[config.mk]
export PLATFORM = ihp-sg13g2
export DESIGN_NAME = uart_rx_byte
export DESIGN_NICKNAME = d
export VERILOG_FILES = /design/src/rtl/uart_rx_byte_pkg.sv /design/src/rtl/uart_rx_byte_sync2.sv /design/src/rtl/uart_rx_byte.sv
export SDC_FILE = /design/constraint.sdc
export NUM_CORES = 1
export LEC_CHECK = 0
export ABC_AREA = 0
export BUFFER_PORTS_ARGS = -buffer_cell sg13g2_buf_4
export CORE_ASPECT_RATIO = 0.7
export CORE_MARGIN = 20
export CORE_UTILIZATION = 60
export DETAILED_ROUTE_END_ITERATION = 6
export PLACE_DENSITY = 0.87
export SLEW_MARGIN = 30
export SYNTH_ARGS = -nofsm -noshare
export SYNTH_HDL_FRONTEND = slang
export SYNTH_SLANG_ARGS = --single-unit
[constraint.sdc]
create_clock -name clk -period 2.8 [get_ports clk]
set_input_delay 0.56 -clock clk [delete_from_list [all_inputs] [get_ports clk]]
set_output_delay 0.56 -clock clk [all_outputs]
set_load 0.02 [all_outputs]
[src/rtl/uart_rx_byte_pkg.sv]
// Shared types and constants for the 8N1 UART byte receiver.
// Imported by the receiver top level.
package uart_pkg;

   typedef enum logic [2:0] {
      IDLE,
      START,
      DATA,
      STOP,
      BREAK
   } uart_state_e;

   localparam int unsigned DEFAULT_CLKS_PER_BIT = 868;
   localparam int unsigned UART_DATA_BITS       = 8;

endpackage

[src/rtl/uart_rx_byte_sync2.sv]
// Two-flop synchronizer for an asynchronous single-bit input.
// Reset loads RST_VAL into both stages.
module sync2 #(
   parameter logic RST_VAL = 1'b1
) (
   input  logic clk_i,
   input  logic rst_ni,
   input  logic d_i,
   output logic q_o
);

   logic meta_q;
   logic sync_q;

   always_ff @(posedge clk_i) begin
      if (!rst_ni) begin
         meta_q <= RST_VAL;
         sync_q <= RST_VAL;
      end else begin
         meta_q <= d_i;
         sync_q <= meta_q;
      end
   end

   assign q_o = sync_q;

endmodule

[src/rtl/uart_rx_byte.sv]
// 8N1 serial receiver: oversampled start/data/stop recovery with
// a one-cycle byte strobe, sticky framing and overrun flags.
module uart_rx_byte
   import uart_pkg::*;
#(
   parameter int unsigned CLKS_PER_BIT = DEFAULT_CLKS_PER_BIT
) (
   input  logic       clk,
   input  logic       rst,
   input  logic       rx,
   input  logic       out_akn,
   input  logic       clr_err,
   output logic       out_rdy,
   output logic [7:0] byte_out,
   output logic       frame_err,
   output logic       overrun,
   output logic       busy
);

   localparam int unsigned CW = $clog2(CLKS_PER_BIT);
   localparam logic [CW-1:0] HALF_LAST = CW'(CLKS_PER_BIT / 2 - 1);
   localparam logic [CW-1:0] BIT_LAST  = CW'(CLKS_PER_BIT - 1);
   localparam logic [2:0]    LAST_BIT  = 3'(UART_DATA_BITS - 1);

   logic rx_s;

   uart_state_e               state_q, state_d;
   logic [CW-1:0]             cnt_q, cnt_d;
   logic [2:0]                bit_q, bit_d;
   logic [UART_DATA_BITS-1:0] shift_q, shift_d;
   logic [UART_DATA_BITS-1:0] byte_q, byte_d;
   logic                      rdy_q, rdy_d;
   logic                      pend_q, pend_d;
   logic                      fe_q, fe_d;
   logic                      ov_q, ov_d;
   logic                      fe_set;
   logic                      ov_set;

   sync2 #(
      .RST_VAL(1'b1)
   ) u_sync_rx (
      .clk_i (clk),
      .rst_ni(rst),
      .d_i   (rx),
      .q_o   (rx_s)
   );

   always_ff @(posedge clk) begin
      if (!rst) begin
         state_q <= IDLE;
         cnt_q   <= '0;
         bit_q   <= '0;
         shift_q <= '0;
         byte_q  <= '0;
         rdy_q   <= 1'b0;
         pend_q  <= 1'b0;
         fe_q    <= 1'b0;
         ov_q    <= 1'b0;
      end else begin
         state_q <= state_d;
         cnt_q   <= cnt_d;
         bit_q   <= bit_d;
         shift_q <= shift_d;
         byte_q  <= byte_d;
         rdy_q   <= rdy_d;
         pend_q  <= pend_d;
         fe_q    <= fe_d;
         ov_q    <= ov_d;
      end
   end

   always_comb begin
      state_d = state_q;
      cnt_d   = cnt_q + CW'(1);
      bit_d   = bit_q;
      shift_d = shift_q;
      byte_d  = byte_q;
      rdy_d   = 1'b0;
      fe_set  = 1'b0;
      ov_set  = 1'b0;
      unique case (state_q)
         IDLE: begin
            cnt_d = '0;
            bit_d = '0;
            if (!rx_s) state_d = START;
         end
         START: begin
            if (cnt_q == HALF_LAST) begin
               cnt_d   = '0;
               state_d = rx_s ? IDLE : DATA;
            end
         end
         DATA: begin
            if (cnt_q == BIT_LAST) begin
               cnt_d   = '0;
               shift_d = {rx_s, shift_q[UART_DATA_BITS-1:1]};
               bit_d   = bit_q + 3'd1;
               if (bit_q == LAST_BIT) state_d = STOP;
            end
         end
         STOP: begin
            if (cnt_q == BIT_LAST) begin
               cnt_d = '0;
               if (rx_s) begin
                  byte_d  = shift_q;
                  rdy_d   = 1'b1;
                  ov_set  = pend_q;
                  state_d = IDLE;
               end else begin
                  fe_set  = 1'b1;
                  state_d = BREAK;
               end
            end
         end
         BREAK: begin
            cnt_d = '0;
            if (rx_s) state_d = IDLE;
         end
         default: begin
            state_d = IDLE;
         end
      endcase
   end

   // A strobe and an acknowledge in the same cycle: the ack retires the older byte.
   always_comb begin
      pend_d = pend_q;
      if (rdy_q)        pend_d = 1'b1;
      else if (out_akn) pend_d = 1'b0;
      fe_d = fe_set | (fe_q & ~clr_err);
      ov_d = ov_set | (ov_q & ~clr_err);
   end

   assign out_rdy   = rdy_q;
   assign byte_out  = byte_q;
   assign frame_err = fe_q;
   assign overrun   = ov_q;
   assign busy      = (state_q != IDLE);

endmodule

==> results of run 1 <==
[path summary, 6_finish.rpt]
path	startpoint	to	depth (start not counted)
setup reg to reg	cnt_q[1]$_SDFF_PN0_	byte_out[6]$_SDFFE_PN0P_	6
setup / recovery	cnt_q[1]$_SDFF_PN0_	byte_out[6]$_SDFFE_PN0P_	6
hold / removal	u_sync_rx.meta_q$_SDFF_PN1_	u_sync_rx.q_o$_SDFF_PN1_	1
hold reg to reg	u_sync_rx.meta_q$_SDFF_PN1_	u_sync_rx.q_o$_SDFF_PN1_	1
[critical path, cell delays in order (launching register included)]
cell and delay [ps]:
sg13g2_dfrbpq_1 250, sg13g2_nand4_1 150, sg13g2_nor4_2 200, sg13g2_and2_2 180
sg13g2_nand4_1 190, sg13g2_buf_1 230, sg13g2_mux2_1 180
[synth_stat cells, drive strengths merged]
master,n
nand4,6
a22oi,1
o21ai,9
a21oi,9
nor3,4
a21o,2
nand3,4
or2,4
nand2b,8
nand2,11
or3,1
a221oi,1
mux2,16
nor4,1
dfrbpq,38
and4,1
tiehi,1
inv,8
buf,8
and2,17
nor2b,4
nor2,18
xor2,2
nand3b,1
or4,2
xnor2,6
[kinds of logic (layout without fill, tap and decap cells)]
group / Yosys count / in the layout / share of synthesized area
other cells: 1 / 38 / 0.002155
buf+inv: 16 / 44 / 0.03718
compound gates: 22 / 22 / 0.06518
flops: 38 / 38 / 0.5528
xor+xnor: 8 / 8 / 0.03448
mux: 16 / 16 / 0.08621
simple gates: 82 / 82 / 0.2220
[power by group through the flow]
| stage | registers (mW) | clock network [mW] | logic, mW |
|---|---|---|---|
| after floorplan | 0.743 | 0 | 0.0193 |
| after global placement | 0.744 | 0 | 0.0268 |
| after detailed placement | 0.744 | 0 | 0.0281 |
| after CTS | 0.735 | 0.242 | 0.0282 |
| after global routing | 0.735 | 0.262 | 0.0329 |
| final | 0.736 | 0.235 | 0.0292 |
[placed cells by master (no fill, tap or decap), types with 2 or more instances in the layout]
cell and instances:
sg13g2_nand2_1 11, sg13g2_xnor2_1 6, sg13g2_dfrbpq_1 38, sg13g2_nand4_1 6, sg13g2_nand3_1 4, sg13g2_or2_1 4
sg13g2_or4_1 2, sg13g2_nand2b_1 8, sg13g2_o21ai_1 9, sg13g2_a21oi_1 8, sg13g2_xor2_1 2, sg13g2_buf_1 9
sg13g2_buf_4 25, sg13g2_inv_1 10, sg13g2_and2_1 16, sg13g2_tiehi 38, sg13g2_mux2_1 16, sg13g2_nor2_1 18
sg13g2_nor3_1 3, sg13g2_a21o_1 2, sg13g2_nor2b_1 4
[area by class of cell]
| cell class | count | area, um^2 | share of cell area |
|---|---|---|---|
| Timing Repair Buffer | 25 | 297.6 | 0.07451 |
| Clock inverter | 2 | 10.89 | 0.002726 |
| Inverter | 8 | 43.55 | 0.01090 |
| Tie cell | 38 | 275.8 | 0.06906 |
| Sequential cell | 38 | 1862 | 0.4662 |
| Multi-Input combinational cell | 128 | 1374 | 0.3439 |
| Clock buffer | 9 | 130.6 | 0.03271 |
[registers in the layout, summed over array words and instances (netlist names)]
signal            flops
bit_q                 3
byte_out              8
cnt_q                10
frame_err             1
out_rdy               1
overrun               1
pend_q                1
shift_q               8
state_q               3
u_sync_rx.meta_q      1
u_sync_rx.q_o         1
[per-stage QoR]
| stage | instance area (um^2) | hold slack, ps | setup WS [ps] |
|---|---|---|---|
| global placement | 3852 | 260.1 | 1270 |
| CTS | 3993 | 272.6 | 1314 |
| floorplan | 3636 | 252.6 | 1653 |
| global route | 3993 | 279.4 | 1223 |
| detailed placement | 3852 | 259.0 | 1230 |
| finish | 3993 | 270.3 | 1301 |
[routing by layer]
metal / vias to the layer above / global-route usage / routed length [um]
Metal1: 738 / - / -
Metal2: 644 / 0.1535 / 2855
Metal3: 36 / 0.09768 / 2369
Metal4: 5 / 0.001040 / 164
Metal5: - / 0 / 42
==> metrics, run 1 <==
setup clock skew after layout=4.864 ps; Starting Density=0.6652; number of max-slew violations in the final report=0; Cell Area, Synth=3368 um^2; number of inserted filler cells in the final layout=214; number of cells in the design after placement=237; Pwr Density=250.3 nW/um^2; clock tree from TritonCTS=done; setup repair after global routing missed its margin=no; die outline height=102.7 um; largest net degree at the start of global routing=9; Comb pwr share=0.029; floorplan core area=5062 um^2; Site Rows=15; final weighted congestion in routability-driven placement=0.4825; quantity of gates resized following cts=0; vias in the first global route=1453; number of buffers inserted to repair setup after CTS=0; final core utilization=0.7889; number of storage elements in the synthesis netlist=38; slew at the pin closest to its max-slew limit=273.9 ps; clock root cell=sg13g2_buf_4; time the worst path needs with I/O delays and setup=1499 ps; number of vias after detailed routing=1423; pins over their fanout limit=0; global-route wire length before repair=8.949 mm; number of search-and-repair iterations in the first detailed-routing pass=4; overall track demand over capacity in global routing=0.06164; clock insertion delay at the later pin of the skew report=220 ps; total of endpoints with negative setup slack in the final report=0; n_diodes=0; post-route clock period utilization=0.5352; required arrival time at the worst endpoint=2900 ps; CP Launch Type=flop; post-detailed-route DRC marker count=0; number of hold buffers added after cts=0; sequential-to-total area share from yosys stat=0.5528; start-to-end type of the worst setup path=flop to flop; ratio of routed vias to standard cells=5.738; type of the tightest min-delay check=flop to flop; internal power component=0.8633 mW; Pleak=87.49 nW; Mapped Avg Cell Area=18.40 um^2; Total Die Area=13300 um^2; maximum clock path buffer count=2; count of max-cap constraint violations=0; wire length per cell after detailed routing=21.90 um; share of power burned in registers=0.736; Overflow after GRT=0; share of cells above drive strength 1=0.1169; Syn-to-layout area delta=18.59%; Tapcell Cnt=0; number of clock buffers inserted by TritonCTS=9; result of the run=finished clean; reg-to-reg slack, setup=1300 ps; unique cell type count in the Yosys netlist=31; Crit. End Element=flop; biggest area contributors in the synthesized netlist=sg13g2_dfrbpq_1, sg13g2_mux2_1, sg13g2_and2_1; post-synthesis instance total=183; relative contribution of the clock network to total power=0.235; clk sinks=38; net switching component of the power=0.1361 mW; estimated wirelength of the detail-placed design=4.321 mm; residual antenna-violating net count after detailed routing=0; Total Negative Setup Slacks=0 ps; Chip Width=129.5 um; I/O Pins=17; total power=0.9995 mW; crit-path max FO=8; fin nets=253; relative max-transition margin=0.8907; non-filler cells in the finished layout=248; Fin. Hold Viols=0; initial DRC count=82; fmax=667.3 MHz; number of warnings issued by yosys=1; maximum level of the CTS H-tree=3; final wirelength=5.431 mm; sw frac=0.1361; maximum resistive drop on vdd=0.002246 V; arrival time reported for the critical path endpoint=1600 ps; clock slew seen by the registers of the worst setup and hold paths=40 ps; initial antenna violation count=0; count of input and output buffers=16; top-area cell type share of the netlist area=0.5528; area leader, netlist=sg13g2_dfrbpq_1
(Power assumes the default switching activity.)
==> inputs of run 2 (changes only) <==
--- a/config.mk
+++ b/config.mk
@@ -5,13 +5,13 @@
 export SDC_FILE = /design/constraint.sdc
 export NUM_CORES = 1
 export LEC_CHECK = 0
-export ABC_AREA = 0
+export ABC_AREA = 1
 export BUFFER_PORTS_ARGS = -buffer_cell sg13g2_buf_4
 export CORE_ASPECT_RATIO = 0.7
 export CORE_MARGIN = 20
-export CORE_UTILIZATION = 60
+export CORE_UTILIZATION = 58
 export DETAILED_ROUTE_END_ITERATION = 6
-export PLACE_DENSITY = 0.87
+export PLACE_DENSITY = 0.85
 export SLEW_MARGIN = 30
 export SYNTH_ARGS = -nofsm -noshare
 export SYNTH_HDL_FRONTEND = slang
==> constraint.sdc (replaced) <==
create_clock -name clk -period 1.4 [get_ports clk]
set_input_delay 0.28 -clock clk [delete_from_list [all_inputs] [get_ports clk]]
set_output_delay 0.28 -clock clk [all_outputs]
set_load 0.02 [all_outputs]
==> run 2 against run 1 <==
Via count up 1.6%. Largest power group unchanged. Sequential cell count unchanged. Die area up 0.36%. Synthesized area down 2.8%. Sequential share of layout area rose by 0.17 points. Clock skew increased by 3.3 ps. Global-route usage shrank 0.18 points. Highest routed layer is now Metal4. Critical endpoint is now bit_q[2]$_SDFFE_PN0P_.
==> metrics, run 2 <==
result of the run=finished clean; slew at the pin closest to its max-slew limit=219.4 ps; number of inserted filler cells in the final layout=243; setup slack at placement=191.0 ps; internal power component=1.851 mW; number of max-slew violations in the final report=0; estimated wirelength of the detail-placed design=4.249 mm; number of warnings issued by yosys=1; Metal2 Wirelength=2.625 mm; number of flip-flops under the largest register name=10; number of search-and-repair iterations in the first detailed-routing pass=4; series of cell instances along the critical path=inv_1, nor3_1, nand3_1, buf_1, nand2_1, nand2_1, inv_1, nand2_1, a21oi_1; clock root cell=sg13g2_buf_4; unique cell type count in the Yosys netlist=22; number of cell instances on the worst register-to-register path=9; simple logic cell fraction of the synthesized area=0.2445; Starting Density=0.6466; start-to-end type of the worst setup path=flop to flop; top library cells by usage in the layout, fill and taps aside=sg13g2_dfrbpq_1, sg13g2_tiehi, sg13g2_nor2_1, sg13g2_inv_1, sg13g2_nand2_1; number of clock buffers inserted by TritonCTS=9; Cell Area, Synth=3273 um^2; number of hold buffers added after cts=0; Overflow after GRT=0; endpoint of the worst hold-timing path=u_sync_rx.meta_q$_SDFF_PN1_; overall track demand over capacity in global routing=0.05987; relative contribution of the clock network to total power=0.205; number of vias after detailed routing=1446; Post-synth top flop=sg13g2_dfrbpq_1; floorplan core area=5062 um^2; Site Rows=15; total power=2.313 mW; sw frac=0.1994; Total Negative Setup Slacks=0 ps; most common cell in the netlist=sg13g2_dfrbpq_1; setup clock skew after layout=8.199 ps; residual antenna-violating net count after detailed routing=0; Total Die Area=13350 um^2; clock insertion delay at the later pin of the skew report=220 ps; post-detailed-route DRC marker count=0; relative max-transition margin=0.9125; top post-synthesis cells by count=sg13g2_dfrbpq_1, sg13g2_nor2_1, sg13g2_inv_1, sg13g2_nand2_1, sg13g2_a21oi_1; time the worst path needs with I/O delays and setup=1234 ps; Syn-to-layout area delta=21.56%; Top reg by flops=cnt_q; post-synthesis compound-gate area fraction=0.08924; maximum clock path buffer count=2; Mapped Avg Cell Area=15.51 um^2; initial antenna violation count=0; slowest stage delay, CP=200 ps; number of storage elements in the synthesis netlist=38; CP Launch Type=flop; endpoint of the worst-slack reg-to-reg timing path=bit_q[2]$_SDFFE_PN0P_; post-route clock period utilization=0.8813; die outline height=102.9 um; final wirelength=5.400 mm; clock slew seen by the registers of the worst setup and hold paths=40 ps; net switching component of the power=0.4612 mW; hold wc startpoint=rx; largest net degree at the start of global routing=9; multiplexer share of the synthesized area=0; global-route wire length before repair=8.906 mm; dominant cell type by count on the critical path=sg13g2_nand2_1; Hold Slack=220.5 ps; final design instance area without fill=3979 um^2; ratio of routed vias to standard cells=5.092; count of max-cap constraint violations=0; clock tree from TritonCTS=done; crit-path max FO=4; area leader, netlist=sg13g2_dfrbpq_1; share of power burned in registers=0.664; Metal4 wire length=153 um; sequential-to-total area share from yosys stat=0.5687; Comb pwr share=0.131; clk sinks=38; post-synthesis instance total=211; dominant combinational cell family by area after synthesis=simple AND/OR/NAND/NOR gates; vias in the first global route=1501; fin nets=289; total of endpoints with negative setup slack in the final report=0; biggest area contributors in the synthesized netlist=sg13g2_dfrbpq_1, sg13g2_nor2_1, sg13g2_nand2_1; setup ws final=166.1 ps; CP max stage cell=sg13g2_dfrbpq_1; arrival time reported for the critical path endpoint=1320 ps; wire length per cell after detailed routing=19.01 um; Tapcell Cnt=0; final weighted congestion in routability-driven placement=0.5031; count of input and output buffers=16; FF/Latch Area=1862 um^2; Crit. End Element=flop; cell depth of the worst min-delay path=2; Chip Width=129.8 um; initial DRC count=99; n_diodes=0; total Metal3 wirelength after detailed routing=2.620 mm; pins over their fanout limit=0; maximum resistive drop on vdd=0.006109 V; setup repair after global routing missed its margin=no; reg-to-reg slack, setup=170 ps; fmax=810.5 MHz; Worst R2R Start=cnt_q[6]$_SDFF_PN0_; footprint of the multi-input gates=1194 um^2; type of the tightest min-delay check=primary input to flop; maximum level of the CTS H-tree=3; Fin. Hold Viols=0; Pleak=84.07 nW; top-area cell type share of the netlist area=0.5687; Pwr Density=581.2 nW/um^2; post-synthesis share of cell area spent on xor and xnor gates=0.03104; placement-stage cell area=3823 um^2; required arrival time at the worst endpoint=1490 ps; I/O Pins=17; share of cells above drive strength 1=0.1197
==> run 2: changes by cell type in the layout (fill, tap and decap cells not counted), sizes merged, moves of 3 or more <==
cell	change
nor3	+11
o21ai	+3
or2	-4
nand2b	-5
inv	+24
mux2	-16
nand2	+18
nor2	+20
a21oi	+10
nand3	+3
and2	-17
nand4	-4
buf	+4
==> run 2: area by class of cell <==
cell class,count,share of cell area
clock buffer,9,0.03283
clock inverter,2,0.002736
inverter,32,0.04514
multi-input combinational,136,0.3000
sequential,38,0.4679
tie,38,0.06931
timing repair buffer,29,0.08208
==> run 2: cells by family after synthesis <==
logic type | Yosys count
other cells | 1
buf+inv | 36
compound gates | 32
flops | 38
simple gates | 97
xor+xnor | 7
==> run 2: metrics by stage <==
stage | utilization | instances
floorplan | - | 248
global placement | 0.7552 | 271
detailed placement | 0.7552 | 271
CTS | 0.7832 | 282
global route | 0.7860 | 284
finish | 0.7860 | 284
==> run 2: timing repair <==
item,4_1_cts,5_1_grt
gates resized for setup,0,0
setup buffers,0,2
setup endpoints to repair,0,1
==> run 2: how the worst max path moves through the flow <==
stage	start	to	slack, ps
after global routing	cnt_q[6]$_SDFF_PN0_	bit_q[2]$_SDFFE_PN0P_	20
final	cnt_q[6]$_SDFF_PN0_	bit_q[2]$_SDFFE_PN0P_	170
after detailed placement	cnt_q[0]$_SDFF_PN0_	bit_q[2]$_SDFFE_PN0P_	190
after CTS	cnt_q[0]$_SDFF_PN0_	bit_q[2]$_SDFFE_PN0P_	160
after floorplan	cnt_q[0]$_SDFF_PN0_	overrun$_SDFF_PN0_	300
after global placement	cnt_q[0]$_SDFF_PN0_	bit_q[2]$_SDFFE_PN0P_	240
==> run 2: power by group through the flow <==
| stage | clock network (mW) | registers, mW | logic [mW] |
|---|---|---|---|
| after detailed placement | 0 | 1.55 | 0.295 |
| final | 0.475 | 1.54 | 0.302 |
| after global routing | 0.517 | 1.54 | 0.342 |
| after floorplan | 0 | 1.55 | 0.213 |
| after global placement | 0 | 1.55 | 0.288 |
| after CTS | 0.482 | 1.54 | 0.300 |
==> run 2: layer usage <==
metal / global-route usage / part of all wire
Metal2: 0.1376 / 0.49
Metal3: 0.1059 / 0.49
Metal4: 0 / 0.028
Metal5: 0 / 0
==> run 2: critical path, delay by kind of cell, from the launching register on <==
kind	cells	cell delay (ps)
AOI/OAI and AO/OA	1	80
buffers and inverters	3	280
DFF	1	200
and+or+nand+nor	5	530
==> inputs of run 3 (changes only) <==
--- a/config.mk
+++ b/config.mk
@@ -10,8 +10,10 @@
 export CORE_ASPECT_RATIO = 0.7
 export CORE_MARGIN = 20
 export CORE_UTILIZATION = 58
+export CTS_CLUSTER_DIAMETER = 200
 export DETAILED_ROUTE_END_ITERATION = 6
 export PLACE_DENSITY = 0.85
+export SETUP_SLACK_MARGIN = 0.5
 export SLEW_MARGIN = 30
 export SYNTH_ARGS = -nofsm -noshare
 export SYNTH_HDL_FRONTEND = slang
==> run 3 against run 2 <==
Clock skew up 3.7 ps. Die area unchanged. Hold slack lost 2.9 ps. Non-clock buffer count grew 44. Highest routed layer is now Metal5. Final area rose by 18%. Sequential cell count unchanged. Core utilization increased by 14 points. Critical endpoint is now byte_out[1]$_SDFFE_PN0P_. Power is 14% higher. Sequential share of layout area shrank 6.7 points. Sequential power about the same. Global-route usage rose by 1.5 points.
==> metrics, run 3 (synthesis gave the netlist of run 2 again) <==
result of the run=finished clean; I/O Pins=17; crit-path max FO=5; sw frac=0.2473; share of power burned in registers=0.582; Site Rows=15; total Metal3 wirelength after detailed routing=3.831 mm; path length in cells of the critical path=9; Metal2 Wirelength=4.189 mm; slew at the pin closest to its max-slew limit=322.1 ps; post-route clock period utilization=0.8607; final wirelength=9.458 mm; Overflow after GRT=0; die outline height=102.9 um; start-to-end type of the worst setup path=flop to flop; total power=2.643 mW; residual antenna-violating net count after detailed routing=0; kind of cell adding the most delay to the critical path=simple AND/OR/NAND/NOR gates; series of cell instances along the critical path=inv_2, nor3_2, nand3_1, buf_4, nor3_2, inv_4, buf_4, nor2_1, nor3_1; Comb pwr share=0.206; hold wc startpoint=rx; vias in the first global route=1691; required arrival time at the worst endpoint=1500 ps; Worst R2R Start=cnt_q[6]$_SDFF_PN0_; Pleak=68.45 nW; Syn-to-layout area delta=43.85%; Total Negative Setup Slacks=0 ps; overall track demand over capacity in global routing=0.07439; maximum clock path buffer count=2; clock root cell=sg13g2_buf_4; Tapcell Cnt=0; endpoint of the worst hold-timing path=u_sync_rx.meta_q$_SDFF_PN1_; largest net degree at the start of global routing=9; clock slew seen by the registers of the worst setup and hold paths=50 ps; relative max-transition margin=0.8715; setup clock skew after layout=11.87 ps; global-route wire length before repair=11.10 mm; ratio of routed vias to standard cells=6.144; number of clock buffers inserted by TritonCTS=9; count of input and output buffers=16; footprint of the multi-input gates=1374 um^2; initial DRC count=346; number of flip-flops under the largest register name=10; n_diodes=0; wire length per cell after detailed routing=28.40 um; share of cells above drive strength 1=0.3213; slowest stage delay, CP=200 ps; time the worst path needs with I/O delays and setup=1205 ps; total of endpoints with negative setup slack in the final report=0; number of search-and-repair iterations in the first detailed-routing pass=4; final weighted congestion in routability-driven placement=0.5064; number of inserted filler cells in the final layout=111; number of buffer and inverter stages on the critical path=4; Top reg by flops=cnt_q; estimated wirelength of the detail-placed design=4.128 mm; Total Die Area=13350 um^2; fin nets=333; floorplan core area=5062 um^2; CP Launch Type=flop; reg-to-reg slack, setup=200 ps; clock tree from TritonCTS=done; cell depth of the worst min-delay path=2; count of max-cap constraint violations=0; initial antenna violation count=0; clock insertion delay at the later pin of the skew report=230 ps; maximum level of the CTS H-tree=3; internal power component=1.990 mW; fmax=829.9 MHz; maximum resistive drop on vdd=0.006126 V; number of vias after detailed routing=2046; number of hold buffers added after cts=0; top library cells by usage in the layout, fill and taps aside=sg13g2_buf_1, sg13g2_tiehi, sg13g2_inv_1, sg13g2_buf_4, sg13g2_dfrbpq_1; Starting Density=0.6466; Pwr Density=561.4 nW/um^2; net switching component of the power=0.6537 mW; post-detailed-route DRC marker count=0; FF/Latch Area=1885 um^2; pins over their fanout limit=0; clk sinks=38; number of max-slew violations in the final report=0; number of cell instances on the worst register-to-register path=9; relative contribution of the clock network to total power=0.213; endpoint of the worst-slack reg-to-reg timing path=byte_out[1]$_SDFFE_PN0P_; Hold Slack=217.7 ps; Crit. End Element=flop; Fin. Hold Viols=0; CP max stage cell=sg13g2_dfrbpq_2; setup repair after global routing missed its margin=yes; type of the tightest min-delay check=primary input to flop; arrival time reported for the critical path endpoint=1310 ps; most common cell after layout, fill and taps aside=sg13g2_buf_1; Chip Width=129.8 um; Metal4 wire length=1.381 mm
run 3: routing by layer:
layer   vias up  share of wire  global-route usage
Metal1      900              -                   -
Metal2      949           0.44              0.1917
Metal3      191           0.41              0.1163
Metal4        6           0.15                   0
Metal5        -         0.0060                   0
run 3: worst max path at each step:
stage / start / endpoint / slack [ps]
finish: cnt_q[6]$_SDFF_PN0_ / byte_out[1]$_SDFFE_PN0P_ / 200
global route: cnt_q[6]$_SDFF_PN0_ / byte_out[1]$_SDFFE_PN0P_ / 160
CTS: cnt_q[5]$_SDFF_PN0_ / overrun$_SDFF_PN0_ / 340
detailed placement: cnt_q[5]$_SDFF_PN0_ / byte_out[2]$_SDFFE_PN0P_ / 180
global placement: cnt_q[5]$_SDFF_PN0_ / byte_out[3]$_SDFFE_PN0P_ / 220
floorplan: cnt_q[0]$_SDFF_PN0_ / overrun$_SDFF_PN0_ / 320
run 3: stage by stage:
step                      setup slack [ps]  cell area [um^2]  utilization  std cells
after floorplan                      315.0              3616            -        248
after global placement               223.6              3865       0.7634        268
after detailed placement             175.3              3865       0.7634        268
after CTS                            337.3              4500       0.8889        316
after global routing                 160.8              4708       0.9301        333
final                                195.0              4708       0.9301        333
run 3: power by group through the flow:
stage	combinational [mW]	sequential, mW	clock, mW
2_1_floorplan	0.222	1.55	0
5_1_grt	0.578	1.54	0.612
3_5_place_dp	0.303	1.56	0
4_1_cts	0.415	1.53	0.540
3_3_place_gp	0.296	1.56	0
6_report	0.544	1.54	0.562
run 3: worst register-to-register path: cells and delay by family (launching register included):
kind / cells / stage delay [ps]
and+or+nand+nor: 5 / 540
DFF: 1 / 200
buffers and inverters: 4 / 320
run 3: timing repair:
item / CTS / global route
setup buffers: 32 / 17
pin swaps: 21 / 17
endpoints found under the setup margin: 34 / 34
resized for setup: 42 / 23
run 3: final cells by class:
cell class              instances  share of cell area
inverters                      32             0.04200
flip-flops and latches         38              0.4004
clock inverters                 2            0.002312
tie cells                      38             0.05857
repair buffers                 73              0.1696
multi-input cells             136              0.2917
clock buffers                  14             0.03545
